$ cat src/rtl/ro_adc_updown_reader.sv
// ro_adc_updown_reader
//   Digital back end for the ring-oscillator 1-bit ADC. The asynchronous
//   comparator bit is synchronised, then accumulated as +1 (high) / -1 (low)
//   over a window of WIN_LEN clk cycles. The signed, saturating result is
//   handed to downstream logic over a valid/ready handshake.
//
// Ports
//   clk           system clock
//   rst_n         asynchronous active-low reset
//   adc_bit       comparator output, asynchronous to clk
//   start         1-cycle request to begin a conversion (ignored while busy)
//   cont_mode     1: restart a window right after each handshake
//   result        signed window result (two's complement, CNT_W bits)
//   result_valid  result/overflow valid and held stable
//   result_ready  consumer accepts the result
//   overflow      saturation occurred during the reported window
//   busy          conversion in progress or result pending
module ro_adc_updown_reader #(
  parameter int CNT_W       = 12,
  parameter int WIN_LEN     = 256,
  parameter int SYNC_STAGES = 2
) (
  input  logic             clk,
  input  logic             rst_n,
  input  logic             adc_bit,
  input  logic             start,
  input  logic             cont_mode,
  output logic [CNT_W-1:0] result,
  output logic             result_valid,
  input  logic             result_ready,
  output logic             overflow,
  output logic             busy
);

  localparam int CB = (WIN_LEN > 1) ? $clog2(WIN_LEN) : 1;
  localparam logic [CB-1:0]    CNT_LAST = CB'(WIN_LEN - 1);
  localparam logic [CB-1:0]    CNT_ONE  = CB'(1);
  localparam logic [CNT_W-1:0] ACC_ONE  = {{(CNT_W-1){1'b0}}, 1'b1};
  // Symmetric clamp: the most negative two's-complement code is never used.
  localparam logic [CNT_W-1:0] ACC_MAX  = {1'b0, {(CNT_W-1){1'b1}}};
  localparam logic [CNT_W-1:0] ACC_MIN  = {1'b1, {(CNT_W-2){1'b0}}, 1'b1};

  // S_DONE is the extra cycle between the last sample and result_valid,
  // which sets the start-to-valid latency at WIN_LEN+1 edges.
  typedef enum logic [1:0] {
    S_IDLE,
    S_RUN,
    S_DONE,
    S_HOLD
  } state_t;

  state_t state, state_nxt;

  logic [SYNC_STAGES-1:0] sync_q;
  logic                   s_bit;

  logic [CNT_W-1:0] acc, acc_nxt;
  logic [CB-1:0]    cnt, cnt_nxt;
  logic             ovf, ovf_nxt;
  logic [CNT_W-1:0] result_nxt;
  logic             overflow_nxt;
  logic             valid_nxt;

  // Synchroniser for the asynchronous comparator output.
  always_ff @(posedge clk or negedge rst_n) begin
    if (!rst_n) sync_q <= '0;
    else        sync_q <= {sync_q[SYNC_STAGES-2:0], adc_bit};
  end

  assign s_bit = sync_q[SYNC_STAGES-1];

  always_ff @(posedge clk or negedge rst_n) begin
    if (!rst_n) begin
      state        <= S_IDLE;
      acc          <= '0;
      cnt          <= '0;
      ovf          <= 1'b0;
      result       <= '0;
      overflow     <= 1'b0;
      result_valid <= 1'b0;
    end else begin
      state        <= state_nxt;
      acc          <= acc_nxt;
      cnt          <= cnt_nxt;
      ovf          <= ovf_nxt;
      result       <= result_nxt;
      overflow     <= overflow_nxt;
      result_valid <= valid_nxt;
    end
  end

  always_comb begin
    state_nxt    = state;
    acc_nxt      = acc;
    cnt_nxt      = cnt;
    ovf_nxt      = ovf;
    result_nxt   = result;
    overflow_nxt = overflow;
    valid_nxt    = result_valid;

    case (state)
      S_IDLE: begin
        if (start) begin
          state_nxt = S_RUN;
          acc_nxt   = '0;
          cnt_nxt   = '0;
          ovf_nxt   = 1'b0;
        end
      end

      S_RUN: begin
        if (s_bit) begin
          if (acc == ACC_MAX) ovf_nxt = 1'b1;
          else                acc_nxt = acc + ACC_ONE;
        end else begin
          if (acc == ACC_MIN) ovf_nxt = 1'b1;
          else                acc_nxt = acc - ACC_ONE;
        end
        if (cnt == CNT_LAST) state_nxt = S_DONE;
        else                 cnt_nxt   = cnt + CNT_ONE;
      end

      S_DONE: begin
        result_nxt   = acc;
        overflow_nxt = ovf;
        valid_nxt    = 1'b1;
        state_nxt    = S_HOLD;
      end

      S_HOLD: begin
        if (result_ready) begin
          valid_nxt = 1'b0;
          if (cont_mode) begin
            state_nxt = S_RUN;
            acc_nxt   = '0;
            cnt_nxt   = '0;
            ovf_nxt   = 1'b0;
          end else begin
            state_nxt = S_IDLE;
          end
        end
      end

      default: state_nxt = S_IDLE;
    endcase
  end

  assign busy = (state != S_IDLE);

endmodule

$ cat config.mk
export PLATFORM = ihp-sg13g2
export DESIGN_NAME = ro_adc_updown_reader
export DESIGN_NICKNAME = d
export VERILOG_FILES = /design/src/rtl/ro_adc_updown_reader.sv
export SDC_FILE = /design/constraint.sdc
export NUM_CORES = 1
export LEC_CHECK = 0
export BUFFER_PORTS_ARGS = -buffer_cell sg13g2_buf_4
export CORE_UTILIZATION = 49
export DETAILED_ROUTE_END_ITERATION = 10
export PLACE_DENSITY = 0.74
export REMOVE_ABC_BUFFERS = 1
export SKIP_CTS_REPAIR_TIMING = 1
export SYNTH_ARGS = -nofsm -noshare
export SYNTH_HDL_FRONTEND = slang
export SYNTH_SLANG_ARGS = --single-unit
$ cat constraint.sdc
create_clock -name clk -period 3.4 [get_ports clk]
set_input_delay 0.34 -clock clk [delete_from_list [all_inputs] [get_ports clk]]
set_output_delay 0.34 -clock clk [all_outputs]
set_load 0.02 [all_outputs]
$ cat ihp-sg13g2_excerpts/config.mk
# Excerpt of ihp-sg13g2/config.mk
# A value set with ?= is a default, which the design's own settings replace.
export DONT_USE_CELLS += \
sg13g2_lgcp_1 \
sg13g2_sighold \
sg13g2_slgcp_1 \
sg13g2_dfrbp_2
export CORE_MARGIN ?= 17.5
export PLACE_DENSITY ?= 0.65
export MIN_ROUTING_LAYER    ?= Metal2
export MAX_ROUTING_LAYER    ?= Metal5
$ cat ihp-sg13g2_excerpts/tech.lef
# Excerpt of ihp-sg13g2/lef/sg13g2_tech.lef
LAYER Metal1
  TYPE ROUTING ;
  DIRECTION HORIZONTAL ;
  PITCH 0.42 ;
  WIDTH 0.16 ;
END Metal1
LAYER Metal2
  TYPE ROUTING ;
  DIRECTION VERTICAL ;
  PITCH 0.48 ;
  WIDTH 0.20 ;
END Metal2
LAYER Metal3
  TYPE ROUTING ;
  DIRECTION HORIZONTAL ;
  PITCH 0.42 ;
  WIDTH 0.20 ;
END Metal3
LAYER Metal4
  TYPE ROUTING ;
  DIRECTION VERTICAL ;
  PITCH 0.48 ;
  WIDTH 0.20 ;
END Metal4
LAYER Metal5
  TYPE ROUTING ;
  DIRECTION HORIZONTAL ;
  PITCH 0.42 ;
  WIDTH 0.20 ;
END Metal5
# Excerpt of ihp-sg13g2/lef/sg13g2_stdcell.lef
SITE CoreSite
  CLASS CORE ;
  SIZE 0.48 BY 3.78 ;
END CoreSite
$ cat ihp-sg13g2_excerpts/setRC.tcl
# Excerpt of ihp-sg13g2/setRC.tcl
# Resistance in kohm and capacitance in pF, per um of wire. Final timing uses extracted values instead.
set_layer_rc -layer Metal2 -resistance 2.53519E-03 -capacitance 1.69121E-04
set_layer_rc -layer Metal3 -resistance 1.54329E-03 -capacitance 1.82832E-04
set_layer_rc -layer Metal4 -resistance 6.31424E-04 -capacitance 1.66454E-04
set_layer_rc -layer Metal5 -resistance 6.84051E-04 -capacitance 8.57431E-05
set_wire_rc -signal -resistance 2.07259E-03 -capacitance 1.73072E-04
set_wire_rc -clock -resistance 2.48603E-03 -capacitance 1.44812E-04
$ cat ihp-sg13g2_excerpts/cells.lib
/* An excerpt, not the whole library; the values are those that the flow read. Cells: for some kinds
   of gate, the type with the most instances after synthesis (run 1). It also covers part of the
   worst setup path after layout (run 1). Some of that path's arcs have their delay table, with only
   the index points near the path's slews and loads. Of an arc's conditions, only those that set its
   delay on the path are kept. Everything else is left out. */
/* ihp-sg13g2/lib/sg13g2_stdcell_typ_1p20V_25C.lib */
library (sg13g2_stdcell_typ_1p20V_25C) {
  delay_model : table_lookup;
  capacitive_load_unit (1,pf);
  leakage_power_unit : "1pW";
  time_unit : "1ns";
  voltage_unit : "1V";
  nom_temperature : 25;
  nom_voltage : 1.2;
  operating_conditions (sg13g2_stdcell_typ_1p20V_25C) {
    process : 1;
    temperature : 25;
    voltage : 1.2;
  }
  lu_table_template (TIMING_DELAY_7x7ds1) {
    variable_1 : input_net_transition;
    variable_2 : total_output_net_capacitance;
  }
  cell (sg13g2_a22oi_1) {
    area : 10.8486;
    pin (Y) {
      direction : "output";
      function : "!((A1*A2)+(B1*B2))";
      max_capacitance : 0.3;
      timing () {
        related_pin : "A2";
        timing_sense : negative_unate;
        timing_type : combinational;
        when : "(A1 * B1)";
        cell_rise (TIMING_DELAY_7x7ds1) {
          index_1 ("0.0186, 0.0966");
          index_2 ("0.001, 0.0234");
          values ( \
            "0.0613914, 0.19217", \
            "0.0914372, 0.225951" \
          );
        }
      }
    }
    pin (A1) {
      direction : "input";
      capacitance : 0.00310361;
    }
    pin (A2) {
      direction : "input";
      capacitance : 0.00309569;
    }
    pin (B1) {
      direction : "input";
      capacitance : 0.00303787;
    }
    pin (B2) {
      direction : "input";
      capacitance : 0.00301539;
    }
  }
  cell (sg13g2_buf_1) {
    area : 7.2576;
    pin (X) {
      direction : "output";
      function : "A";
      max_capacitance : 0.3;
      timing () {
        related_pin : "A";
        timing_sense : positive_unate;
        timing_type : combinational;
        cell_rise (TIMING_DELAY_7x7ds1) {
          index_1 ("0.0966, 0.174");
          index_2 ("0.001, 0.0234, 0.039");
          values ( \
            "0.0829743, 0.149228, 0.192875", \
            "0.103788, 0.170779, 0.214343" \
          );
        }
      }
    }
    pin (A) {
      direction : "input";
      capacitance : 0.00226339;
    }
  }
  cell (sg13g2_dfrbpq_1) {
    area : 48.9888;
    cell_leakage_power : 510.516;
    pin (Q) {
      direction : "output";
      function : "IQ";
      max_capacitance : 0.3;
      timing () {
        related_pin : "CLK";
        timing_sense : non_unate;
        timing_type : rising_edge;
        cell_rise (TIMING_DELAY_7x7ds1) {
          index_1 ("0.0186, 0.0966, 0.174");
          index_2 ("0.001, 0.0234, 0.039");
          values ( \
            "0.156312, 0.221556, 0.264872", \
            "0.193883, 0.259702, 0.303134", \
            "0.219552, 0.28525, 0.328671" \
          );
        }
      }
    }
    pin (CLK) {
      direction : "input";
      capacitance : 0.00276968;
    }
    pin (D) {
      direction : "input";
      capacitance : 0.00141962;
    }
    pin (RESET_B) {
      direction : "input";
      capacitance : 0.00508666;
    }
    ff (IQ,IQN) {
      clear : "RESET_B'";
      clocked_on : "CLK";
      next_state : "D";
    }
  }
  cell (sg13g2_mux2_1) {
    area : 18.144;
    pin (X) {
      direction : "output";
      function : "(!S*A0)+(S*A1)";
      max_capacitance : 0.3;
      timing () {
        related_pin : "A1";
        timing_sense : positive_unate;
        timing_type : combinational;
        cell_rise (TIMING_DELAY_7x7ds1) {
          index_1 ("0.174, 0.3294");
          index_2 ("0.001, 0.0234");
          values ( \
            "0.128941, 0.206308", \
            "0.160148, 0.242939" \
          );
        }
      }
    }
    pin (A0) {
      direction : "input";
      capacitance : 0.00278055;
    }
    pin (A1) {
      direction : "input";
      capacitance : 0.00288461;
    }
    pin (S) {
      direction : "input";
      capacitance : 0.00505031;
    }
  }
  cell (sg13g2_nand2_1) {
    area : 7.2576;
    cell_leakage_power : 81.2456;
    pin (Y) {
      direction : "output";
      function : "!(A*B)";
      max_capacitance : 0.3;
    }
    pin (A) {
      direction : "input";
      capacitance : 0.00288593;
    }
    pin (B) {
      direction : "input";
      capacitance : 0.00297812;
    }
  }
  cell (sg13g2_nand3_1) {
    area : 9.072;
    pin (Y) {
      direction : "output";
      function : "!(A*B*C)";
      max_capacitance : 0.3;
      timing () {
        related_pin : "C";
        timing_sense : negative_unate;
        timing_type : combinational;
        cell_fall (TIMING_DELAY_7x7ds1) {
          index_1 ("0.0186, 0.0966");
          index_2 ("0.001, 0.0234");
          values ( \
            "0.0571511, 0.192513", \
            "0.0828929, 0.223763" \
          );
        }
      }
    }
    pin (A) {
      direction : "input";
      capacitance : 0.00287977;
    }
    pin (B) {
      direction : "input";
      capacitance : 0.00300949;
    }
    pin (C) {
      direction : "input";
      capacitance : 0.00297917;
    }
  }
  cell (sg13g2_nor4_1) {
    area : 10.8864;
    pin (Y) {
      direction : "output";
      function : "!(A+B+C+D)";
      max_capacitance : 0.3;
      timing () {
        related_pin : "D";
        timing_sense : negative_unate;
        timing_type : combinational;
        cell_rise (TIMING_DELAY_7x7ds1) {
          index_1 ("0.0186, 0.0966, 0.174");
          index_2 ("0.001, 0.0234");
          values ( \
            "0.0712824, 0.340684", \
            "0.0957404, 0.36616", \
            "0.114737, 0.393262" \
          );
        }
      }
    }
    pin (A) {
      direction : "input";
      capacitance : 0.00298675;
    }
    pin (B) {
      direction : "input";
      capacitance : 0.003003;
    }
    pin (C) {
      direction : "input";
      capacitance : 0.00297233;
    }
    pin (D) {
      direction : "input";
      capacitance : 0.00283259;
    }
  }
  cell (sg13g2_o21ai_1) {
    area : 9.072;
    cell_leakage_power : 126.64;
    pin (Y) {
      direction : "output";
      function : "!((A1+A2)*B1)";
      max_capacitance : 0.3;
    }
    pin (A1) {
      direction : "input";
      capacitance : 0.00337155;
    }
    pin (A2) {
      direction : "input";
      capacitance : 0.0033406;
    }
    pin (B1) {
      direction : "input";
      capacitance : 0.00320963;
    }
  }
}
# ---- Yosys cells after proc, flatten, opt, wreduce, memory -nomap -nowiden
# Index checks and enable logic that the tools add are counted.
dict set report word_totals {
  register_bits 39
  out_inout_bits 15
  word_cells 61
  input_bits 6
}
dict set report op_classes {
  n_addsub 3
  mux 26
  reduce_logical 9
  eq_ne 15
}
# operator n
set ops {}
lappend ops {{12-bit 2-to-1 mux} 6}
lappend ops {{12-bit one-hot mux with 3 select lines} 1}
lappend ops {{8-bit 2-to-1 mux} 4}
lappend ops {{8-bit one-hot mux with 3 select lines} 1}
lappend ops {{12-bit by 1-bit adder with 12-bit output (second input constant)} 1}
lappend ops {{12-bit by 11-bit equality test with 1-bit output (second input constant)} 1}
lappend ops {{12-bit equality test (second input constant)} 1}
lappend ops {{3-bit != test (second input constant)} 4}
lappend ops {{6-bit AND reduction} 2}
lappend ops {{12-bit by 1-bit subtractor with 12-bit output (second input constant)} 1}
lappend ops {{2-bit != test (second input constant)} 5}
lappend ops {{8-bit by 1-bit adder with 8-bit output (second input constant)} 1}
lappend ops {{8-bit equality test (second input constant)} 1}
lappend ops {{1-bit 2-to-1 mux} 8}
lappend ops {{2-bit one-hot mux with 4 select lines} 1}
lappend ops {{2-bit 2-to-1 mux} 3}
lappend ops {{5-bit AND reduction} 1}
lappend ops {{2-bit equality test (second input constant)} 2}
lappend ops {{2-bit nonzero test} 2}
lappend ops {{1-bit one-hot mux with 3 select lines} 1}
lappend ops {{3-bit AND reduction} 1}
lappend ops {{3-bit nonzero test} 1}
lappend ops {{2-bit by 1-bit equality test with 1-bit output (second input constant)} 1}
lappend ops {{2-bit zero test} 1}
lappend ops {{other kinds (2)} 2}

# ---- Depth between registers and ports, before layout
# Gate-level depths: netlist (run 1).
dict set report logic_depth {
  ltp_word 4
  ltp_mapped 7
  ltp_nobuf 5
}

# ---- Least setup slack after synthesis (run 1)
# No wires, ideal clock.
dict set report synth_timing {
  kind {input to register}
  startpoint {in result_ready}
  endpoint {reg acc[4]}
  t_arrival_ps 983
  setup_slack_ps 2298
  stages 7
  setup_ps 119
  t_required_ps 3281
  cell_sequence {nand2_1 > a21o_1 > buf_2 > a22oi_1 > buf_4 > nand2_1 > a21o_1}
}
dict set report synth_between {
  elab_chain_len 2
}
# element line_no
set synth_rtl {}
lappend synth_rtl {{from (decl)} 30} ;# input logic result_ready,
lappend synth_rtl {{2-bit != test (no line)} -}
lappend synth_rtl {{6-bit AND reduction (no line)} -}
lappend synth_rtl {{to (signal assigned)} 83} ;# acc <= acc_nxt;
lappend synth_rtl {{to (decl)} 57} ;# logic [CNT_W-1:0] acc, acc_nxt;
# No other way between the ends.
# A chain may end at the register's enable or synchronous reset.

# ---- Worst setup path in the final report (run 1)
dict set report layout_timing {
  startpoint {reg sync_q[1]}
  endpoint {reg acc[10]}
}
dict set report layout_between {
  elab_chain_len 2
  elab_cells_between_ends 5
}
# element line_no
set layout_rtl {}
lappend layout_rtl {{from (decl)} 54} ;# logic [SYNC_STAGES-1:0] sync_q;
lappend layout_rtl {{from (signal assigned)} 67} ;# else sync_q <= {sync_q[SYNC_STAGES-2:0], adc_bit};
lappend layout_rtl {{3-bit != test (no line) or 12-bit 2-to-1 mux (tied branches)} -}
lappend layout_rtl {{6-bit AND reduction (no line) or 12-bit one-hot mux with 3 select lines (tied branches)} -}
# Parallel ways exist; a longest one is shown, timed or not.

# ---- Cells and area after synthesis (run 1), for the excerpt's cell types
# lib_cell n total_area_um2
set synth_cells_by_type {}
lappend synth_cells_by_type {dfrbpq_1 39 1910.6}
lappend synth_cells_by_type {nand2_1 29 210.5}
lappend synth_cells_by_type {o21ai_1 19 172.4}
lappend synth_cells_by_type {nand3_1 16 145.2}
lappend synth_cells_by_type {a22oi_1 9 97.6}
lappend synth_cells_by_type {mux2_1 8 145.2}
lappend synth_cells_by_type {nor4_1 8 87.1}
lappend synth_cells_by_type {buf_1 3 21.8}
lappend synth_cells_by_type {{types not in the excerpt (24)} 128 1297.3}
lappend synth_cells_by_type {total 259 4087.5}

# ---- Worst setup path after layout (run 1), arc by arc
# Loads are pin plus wire capacitance. Wire resistance can move a delay away from a plain table lookup.
dict set report layout_launch {
  kind {register to register}
  launch_clock_arrival_ns 0.2204
}
# lib_cell arc edge_in_out input_wire_delay_ns input_transition_ns fanout load_cap_pF cell_delay_ns t_out_ns
set layout_path_arcs {}
lappend layout_path_arcs {dfrbpq_1 {CLK -> Q} {rise -> rise} 0.0000 0.0380 8 0.0350 0.2630 0.4835}
lappend layout_path_arcs {buf_1 {A -> X} {rise -> rise} 0.0003 0.1470 8 0.0310 0.1843 0.6680}
lappend layout_path_arcs {buf_1 {A -> X} {rise -> rise} 0.0003 0.1325 7 0.0261 0.1667 0.8350}
lappend layout_path_arcs {nand3_1 {A -> Y} {rise -> fall} 0.0003 0.1130 3 0.0116 0.1448 0.9802}
lappend layout_path_arcs {nor4_1 {D -> Y} {fall -> rise} 0.0000 0.1284 2 0.0089 0.1996 1.1798}
lappend layout_path_arcs {mux2_1 {A1 -> X} {rise -> rise} 0.0001 0.2092 2 0.0085 0.1624 1.3422}
lappend layout_path_arcs {nand3_1 {C -> Y} {rise -> fall} 0.0001 0.0572 1 0.0047 0.0929 1.4352}
lappend layout_path_arcs {a22oi_1 {A2 -> Y} {fall -> rise} 0.0000 0.0816 1 0.0044 0.1060 1.5412}
dict set report layout_path_end {
  t_arrival_ns 1.5413
  t_required_ns 3.4933
  setup_slack_ns 1.9520
}

==> run metrics, run 1 <==
outcome completed; share of cells above drive strength 1 11.1%; # rows 23; Clk network pwr share 12.1%; top cell type's share of synthesized area 46.7%; CP Data Required Time 3490 ps; final-report setup violation count 0; drt total wl 6.94 mm; Post-Syn Instances 259; max-cap violations 0; CTS sink cnt 39; Metal4 WL 308 um; Metal2 usage 16.6%; cts bufs inserted 9; Fin Clk Skew 5.37 ps; routability-driven placement congestion ratio 0.449; clock slew at reported path FFs 40 ps; Worst Setup End Kind flip-flop; tap cells 0; die outline area 16000 um2; Placed Cells 287; routed len/inst 23.4 um; via count 1982; CTS tree built; total inserted antenna cells 0; Metal2 wire length 3.41 mm; Final Max Tran Viols 0; share of power burned in registers 57.7%; largest net degree at the start of global routing 9; hold slack 198 ps; Root Driver buf_4; GR peak layer Metal2; H-tree Lvls 3; worst vdd ir 2.66 mV; Sum Neg Setup Slack 0 ps; relative slew slack 85.2%; WL Metal3 3.20 mm; worst-path maximum fanout 8; largest area contributor in the netlist dfrbpq_1; maximum clock insertion buffer count 2; Comb pwr share 30.2%; Syn. warnings 1; Metal4 global-route usage 0.150%; WP data arrival 1540 ps; Initial DRC Count 78; vias in the first global route 1978; area of the multi-input gates 1910 um2; Final Hold Viols 0; pins over their fanout limit 0; initial antenna violation count 0; Netlist cell types 32; Hold Crit Class reg2reg; critical path class reg2reg; pwr/cell area 363 nW/um2; Fmax 691 MHz; Avg Cell Area, Syn 15.8 um2; Post-Layout Cell Count 297; Final Worst Setup Slack 1950 ps; DRC viols 0; remaining global-route overflow 0; synthesis-to-finish area growth 10.3%; I/O Pins 21; Tightest Pin Transition 371 ps; Int Pwr 0.00116 W; Register Area 1910 um2; pre-CTS WS 1990 ps; via-per-instance ratio 6.67; Sw Share 28.8%; Mapped Area 4090 um2; fillcell total 440; Clock Latency Late Sink 220 ps; Initial Utilization 51.8%; half-perimeter wire length after detailed placement 5.37 mm; total track usage 6.45%; PortBufs 20; Period Utilization, post-route 42.6%; unrepaired setup endpoints after global routing no; core area 7890 um2; Net Sw Power 0.000471 W; chip width 126 um; Worst Setup Start Kind flip-flop; first-pass GRT wire length 11.5 mm; routing usage on Metal3 9.93%; ANT nets after route 0; number of nets in the layout 304; synthesized flop and latch total 39; Leak 232 nW; DRT Pass-1 Iters 4; register area share after synthesis 46.7%; fin crit period 1450 ps; synth top area cells dfrbpq_1 47%, nand2_1 5.1%, o21ai_1 4.2%; die height 126 um
registers in the layout (all words and copies together), names as in the netlist:
register,flops
ovf,1
result,12
state,2
cnt,8
result_valid,1
overflow,1
acc,12
sync_q,2
per-stage QoR:
stage | utilization [%] | cell area, um2 | total power, W
after floorplan | - | 3920 | 0.00124
after global placement | 55.4 | 4370 | 0.00143
after detailed placement | 55.4 | 4370 | 0.00144
after global routing | 57.2 | 4510 | 0.00173
final | 57.2 | 4510 | 0.00163
after CTS | 57.2 | 4510 | 0.00164
power groups by stage:
stage	clock [W]	sequential (W)	combinational [W]
2_1_floorplan	0	0.000978	0.000262
3_3_place_gp	0	0.000950	0.000482
3_5_place_dp	0	0.000951	0.000491
4_1_cts	0.000204	0.000944	0.000493
5_1_grt	0.000223	0.000963	0.000545
6_report	0.000198	0.000943	0.000493
cell families (layout without fill, tap and decap cells):
family,Yosys count,in the layout,share of synthesized area [%]
AOI/OAI and AO/OA,57,57,14.6
DFF,39,39,46.7
muxes,8,8,3.55
and+or+nand+nor,121,121,27.9
buffers and inverters,32,70,6.48
xor gates and xnor gates,2,2,0.710
final timing paths:
path | startpoint | end | slack, ps | depth (start not counted)
setup / recovery | sync_q[1]$_DFF_PN0_ | acc[10]$_DFFE_PN0P_ | 1950 | 7
hold / removal | sync_q[0]$_DFF_PN0_ | sync_q[1]$_DFF_PN0_ | 200 | 0
setup reg to reg | sync_q[1]$_DFF_PN0_ | acc[10]$_DFFE_PN0P_ | 1950 | 7
hold reg to reg | sync_q[0]$_DFF_PN0_ | sync_q[1]$_DFF_PN0_ | 200 | 0
max in group asynchronous | rst_n | result[8]$_DFFE_PN0P_ | 2540 | 3
min in group asynchronous | rst_n | cnt[6]$_DFFE_PN0P_ | 300 | 1
placed cells by master, fill, tap and decap left out, types with 3 or more instances in the layout:
cell type,netlist,layout
a21o_1,10,10
a21oi_1,14,14
a221oi_1,5,5
a22oi_1,9,9
and2_1,3,3
and3_1,6,6
buf_1,3,23
buf_4,5,29
dfrbpq_1,39,39
inv_1,17,18
mux2_1,8,8
nand2_1,29,29
nand2b_1,6,6
nand3_1,16,16
nand3b_1,5,5
nand4_1,6,6
nor2_1,15,15
nor3_1,10,10
nor4_1,8,8
o21ai_1,19,19
or2_1,6,6
layer usage:
metal / vias to the layer above / part of all wire (%)
Metal5: - / 0.16
Metal4: 3 / 4.4
Metal3: 56 / 46
Metal1: 1025 / -
Metal2: 898 / 49
Yosys cell counts:
library cell,instances
or3_1,1
nor2_1,15
xor2_1,1
buf_4,5
nor3_1,10
buf_2,6
dfrbpq_1,39
nand4_1,6
and3_1,6
nor4_1,8
nand2_1,29
and4_1,2
and2_1,3
nand3_1,16
nor2b_1,2
buf_1,3
a21oi_1,14
mux2_1,8
or2_1,6
nand2b_1,6
a21o_1,10
nor2_2,1
nor4_2,2
or4_1,2
inv_1,17
a22oi_1,9
xnor2_1,1
nand3b_1,5
a221oi_1,5
buf_8,1
nand2b_2,1
o21ai_1,19
critical path: stages (launching register included):
cell,delay [ps]
dfrbpq_1,260
buf_1,180
buf_1,170
nand3_1,140
nor4_1,200
mux2_1,160
nand3_1,90
a22oi_1,110
final cells by class:
cell class / instances / area share [%]
multi-input combinational: 188 / 42.4
timing repair buffer: 43 / 10.1
sequential: 39 / 42.4
clock buffer: 9 / 2.90
inverter: 17 / 2.05
clock inverter: 1 / 0.121
Note: power is estimated with default switching activity, not from simulation.
==> run 2, diff against run 1 <==
- clock period: 3.4 -> 1.4 ns (I/O delays scaled with it)
==> run 2 against run 1 <==
  * Clock skew is essentially flat
  * Via count grew 0.71%
  * Final area grew 1.6%
==> run metrics, run 2 (synthesis gave the netlist of run 1 again) <==
outcome completed (unchanged); ANT nets after route 0 (unchanged); Hold Crit Class in2reg (was reg2reg); initial antenna violation count 0 (unchanged); H-tree Lvls 3 (unchanged); final core occ 58.1% (was 57.2%); Sum Neg Setup Slack 0 ps (unchanged); critical path class reg2reg (unchanged); pre-CTS WS 156 ps (was 1990 ps); fin crit period 1260 ps (was 1450 ps); Final Hold Viols 0 (unchanged); Crit-path slowest cell dfrbpq_1 (unchanged); DRT Pass-1 Iters 4 (unchanged); pwr/cell area 874 nW/um2 (was 363 nW/um2); most frequent CP cell a22oi_1; pins over their fanout limit 0 (unchanged); first-pass GRT wire length 11.9 mm (was 11.5 mm); die outline area 16000 um2 (unchanged); Final Max Tran Viols 0 (unchanged); share of cells above drive strength 1 12.2% (was 11.1%); Period Utilization, post-route 89.7% (was 42.6%); worst-path maximum fanout 8 (unchanged); Tightest Pin Transition 346 ps (was 371 ps); Final Worst Setup Slack 145 ps (was 1950 ps); vias in the first global route 2033 (was 1978); synthesis-to-finish area growth 12.1% (was 10.3%); remaining global-route overflow 0 (unchanged); total track usage 6.72% (was 6.45%); largest net degree at the start of global routing 9 (unchanged); via-per-instance ratio 6.59 (was 6.67); share of power burned in registers 57.4% (was 57.7%); die height 126 um (unchanged); Worst Setup Start Kind flip-flop (unchanged); Sw Share 28.8% (about the same); Fmax 797 MHz (was 691 MHz); CP bufs+invs 2 (unchanged); Worst Setup End Kind flip-flop (unchanged); cts bufs inserted 9 (unchanged); half-perimeter wire length after detailed placement 5.57 mm (was 5.37 mm); Leak 226 nW (was 232 nW); crit-path max cell delay 260 ps (about the same); routed len/inst 23.9 um (was 23.4 um); area of the multi-input gates 1910 um2 (unchanged); PortBufs 20 (unchanged); tap cells 0 (unchanged); Top delay family on crit path simple AND/OR/NAND/NOR gates (unchanged); Comb pwr share 30.7% (was 30.2%); worst vdd ir 6.82 mV (was 2.66 mV); DRC viols 0 (unchanged); commonest non-fill, non-tap cells in the layout 39 x dfrbpq_1, 29 x nand2_1, 29 x buf_4, 24 x buf_1, 19 x o21ai_1 (was 39 x dfrbpq_1, 29 x nand2_1, 29 x buf_4, 23 x buf_1, 19 x o21ai_1); unrepaired setup endpoints after global routing no (unchanged); Clock Latency Late Sink 220 ps (about the same); I/O Pins 21 (unchanged); Clk network pwr share 11.9% (was 12.1%); Initial Utilization 51.8% (unchanged); total inserted antenna cells 0 (unchanged); drt total wl 7.26 mm (was 6.94 mm); Fin Clk Skew 5.75 ps (was 5.37 ps); # rows 23 (unchanged); via count 1996 (was 1982); final-report setup violation count 0 (unchanged); Root Driver buf_4 (unchanged); routability-driven placement congestion ratio 0.461 (was 0.449); max-cap violations 0 (unchanged); fillcell total 449 (was 440); WP data arrival 1350 ps (was 1540 ps); Initial DRC Count 93 (was 78); Net Sw Power 0.00115 W (was 0.000471 W); hold slack 98.7 ps (was 198 ps); core area 7890 um2 (unchanged); chip width 126 um (unchanged); relative slew slack 86.2% (was 85.2%); number of nets in the layout 310 (was 304); clock slew at reported path FFs 40 ps (about the same); maximum clock insertion buffer count 2 (unchanged); commonest non-fill, non-tap cell in the layout dfrbpq_1 (unchanged); CP Data Required Time 1490 ps (was 3490 ps); CTS sink cnt 39 (unchanged); Int Pwr 0.00285 W (was 0.00116 W); crit path cell chain buf_8, nand2_1, nor4_1, a22oi_1, buf_1, and3_1, a22oi_1 (was buf_1, buf_1, nand3_1, nor4_1, mux2_1, nand3_1, a22oi_1); Largest regs acc x12, result x12, cnt x8 (unchanged); CTS tree built (unchanged); Register Area 1910 um2 (unchanged)
==> run 2: cell count changes in the layout (fill, tap and decap cells not counted), sizes merged <==
cell         delta
buf             +5
dlygate4sd3     +1
==> run 2: path summary, 6_finish.rpt <==
path	from	endpoint	slack, ps	depth (start not counted)
max	acc[2]$_DFFE_PN0P_	acc[8]$_DFFE_PN0P_	140	7
min	start	state[0]$_DFFE_PN0P_	100	3
max reg2reg	acc[2]$_DFFE_PN0P_	acc[8]$_DFFE_PN0P_	140	7
min reg2reg	sync_q[0]$_DFF_PN0_	sync_q[1]$_DFF_PN0_	200	0
max in group asynchronous	rst_n	acc[0]$_DFFE_PN0P_	890	3
min in group asynchronous	rst_n	result[1]$_DFFE_PN0P_	140	1
==> run 2: layer usage <==
| layer | global-route usage, % | wire, um | part of all wire [%] |
|---|---|---|---|
| Metal2 | 17.0 | 3800 | 52 |
| Metal3 | 10.5 | 3240 | 45 |
| Metal5 | 0 | 0 | 0 |
| Metal4 | 0.120 | 210 | 2.9 |
==> run 2: power groups by stage <==
stage                     sequential [W]  clock (W)  combinational [W]
after global routing             0.00235   0.000536            0.00137
after detailed placement         0.00232          0            0.00123
after floorplan                  0.00237          0           0.000635
after global placement           0.00230          0            0.00121
final                            0.00230   0.000477            0.00123
after CTS                        0.00230   0.000489            0.00124
==> run 2: per-stage QoR <==
stage	instance area [um2]	instances	total power [W]
2_1_floorplan	3920	244	0.00301
3_3_place_gp	4430	292	0.00351
3_5_place_dp	4430	292	0.00355
4_1_cts	4570	302	0.00403
5_1_grt	4580	303	0.00425
6_report	4580	303	0.00401
==> run 2: worst register-to-register path: stages (launching register included) <==
cell and delay, ps:
dfrbpq_1 260, buf_8 120, nand2_1 90, nor4_1 160
a22oi_1 160, buf_1 160, and3_1 110, a22oi_1 70
==> run 2: layout make-up <==
| cell class | count | share of cell area, % |
|---|---|---|
| clock inverters | 1 | 0.119 |
| multi-input cells | 188 | 41.7 |
| repair buffers | 49 | 11.6 |
| clock buffers | 9 | 2.85 |
| flip-flops and latches | 39 | 41.7 |
| inverters | 17 | 2.02 |
==> run 3, diff against run 2 <==
- CORE_UTILIZATION: 49 -> 55
- PLACE_DENSITY: 0.74 -> 0.81
==> run 3 against run 2 <==
  * Total power down 0.16%
  * First-iteration DRC count up 7.5%
  * Combinational power about the same
  * Clock power up 2%
  * Final area up 0.67%
  * Sequential power about the same
  * Critical path type unchanged
  * Largest cell class unchanged
  * Largest power group unchanged
==> run metrics, run 3 (synthesis gave the netlist of run 1 again) <==
Hold Crit Class in2reg (unchanged); PortBufs 20 (unchanged); Final Max Tran Viols 0 (unchanged); core area 7150 um2 (was 7890 um2); via-per-instance ratio 6.47 (was 6.59); clock slew at reported path FFs 40 ps (about the same); total track usage 7.09% (was 6.72%); Initial DRC Count 100 (was 93); ANT nets after route 0 (unchanged); total inserted antenna cells 0 (unchanged); number of nets in the layout 314 (was 310); half-perimeter wire length after detailed placement 5.46 mm (was 5.57 mm); fin crit period 1260 ps (about the same); Clock Latency Late Sink 230 ps (was 220 ps); via count 1986 (was 1996); WP data arrival 1360 ps (was 1350 ps); outcome completed (unchanged); vias in the first global route 1994 (was 2033); share of cells above drive strength 1 11.7% (was 12.2%); die outline area 14700 um2 (was 16000 um2); I/O Pins 21 (unchanged); commonest non-fill, non-tap cells in the layout 39 x dfrbpq_1, 30 x buf_1, 29 x nand2_1, 29 x buf_4, 19 x o21ai_1 (was 39 x dfrbpq_1, 29 x nand2_1, 29 x buf_4, 24 x buf_1, 19 x o21ai_1); routing usage on Metal3 11.2% (was 10.5%); Metal4 global-route usage 0% (was 0.120%); final core occ 64.6% (was 58.1%); Sum Neg Setup Slack 0 ps (unchanged); DRT Pass-1 Iters 4 (unchanged); H-tree Lvls 3 (unchanged); critical path class reg2reg (unchanged); Period Utilization, post-route 89.6% (was 89.7%); Final Hold Viols 0 (unchanged); # rows 22 (was 23); initial antenna violation count 0 (unchanged); tap cells 0 (unchanged); Root Driver buf_4 (unchanged); Final Worst Setup Slack 145 ps (about the same); Worst Setup End Kind flip-flop (unchanged); CTS sink cnt 39 (unchanged); Fin Clk Skew 6.90 ps (was 5.75 ps); Worst Setup Start Kind flip-flop (unchanged); first-pass GRT wire length 11.7 mm (was 11.9 mm); pwr/cell area 867 nW/um2 (was 874 nW/um2); Tightest Pin Transition 309 ps (was 346 ps); pins over their fanout limit 0 (unchanged); synthesis-to-finish area growth 12.9% (was 12.1%); remaining global-route overflow 0 (unchanged); Fmax 797 MHz (about the same); max-cap violations 0 (unchanged); GR peak layer Metal2 (unchanged); reg-to-reg setup timing slack 140 ps (about the same); Leak 186 nW (was 226 nW); Metal2 usage 18.0% (was 17.0%); pre-CTS WS 157 ps (was 156 ps); largest net degree at the start of global routing 9 (unchanged); commonest non-fill, non-tap cell in the layout dfrbpq_1 (unchanged); maximum clock insertion buffer count 2 (unchanged); WHS Path Cells 3 (unchanged); die height 121 um (was 126 um); DRC viols 0 (unchanged); unrepaired setup endpoints after global routing no (unchanged); worst-path maximum fanout 7 (was 8); relative slew slack 87.7% (was 86.2%); R2R cell count 5 (was 7); worst vdd ir 12.7 mV (was 6.82 mV); CP Data Required Time 1510 ps (was 1490 ps); final-report setup violation count 0 (unchanged); Largest regs acc x12, result x12, cnt x8 (unchanged); CTS tree built (unchanged); routability-driven placement congestion ratio 0.462 (was 0.461); Initial Utilization 57.2% (was 51.8%); routed len/inst 23.2 um (was 23.9 um); drt total wl 7.12 mm (was 7.26 mm); cts bufs inserted 9 (unchanged); overall power 0.00400 W (was 0.00401 W); chip width 121 um (was 126 um)
-- run 3: cell count changes in the layout (fill, tap and decap cells not counted), sizes merged --
| cell | change |
|---|---|
| buf | +4 |
-- run 3: stage by stage --
step                cells  hold WS [ps]  area, um2
floorplan             244           172       3920
finish                307           111       4610
detailed placement    296           187       4460
global route          307          98.5       4610
CTS                   306         -7.77       4590
global placement      296           187       4460
-- run 3: metal layers --
metal	part of all wire (%)	wire length, um	vias up
Metal4	3.6	256	0
Metal5	0	0	-
Metal1	-	-	1052
Metal2	52	3680	880
Metal3	45	3180	54
-- run 3: critical path: stages, from the launching register on --
cell	delay, ps
dfrbpq_1	270
nand4_1	200
nor2_1	160
nand4_1	140
a221oi_1	180
mux2_1	190
-- run 3: cell type report --
class | instances | area (um2)
Fill cell | 348 | 2530
Clock buffer | 9 | 131
Sequential cell | 39 | 1910
Timing Repair Buffer | 53 | 557
Multi-Input combinational cell | 188 | 1920
Inverter | 17 | 92.5
Clock inverter | 1 | 5.44
-- run 3: path summary, 6_finish.rpt --
path	startpoint	endpoint
worst max register to register	acc[8]$_DFFE_PN0P_	acc[11]$_DFFE_PN0P_
worst min-delay path	start	state[0]$_DFFE_PN0P_
worst min register to register	sync_q[0]$_DFF_PN0_	sync_q[1]$_DFF_PN0_
worst max-delay path	acc[8]$_DFFE_PN0P_	acc[11]$_DFFE_PN0P_
min in group asynchronous	rst_n	acc[5]$_DFFE_PN0P_
max in group asynchronous	rst_n	cnt[1]$_DFFE_PN0P_
-- run 3: power breakdown --
group	internal (W)	switching (W)	total, W
combinational	0.000563	0.000660	0.00122
clock	0.000238	0.000249	0.000487
sequential	0.00204	0.000251	0.00229
total	0.00284	0.00116	0.00400
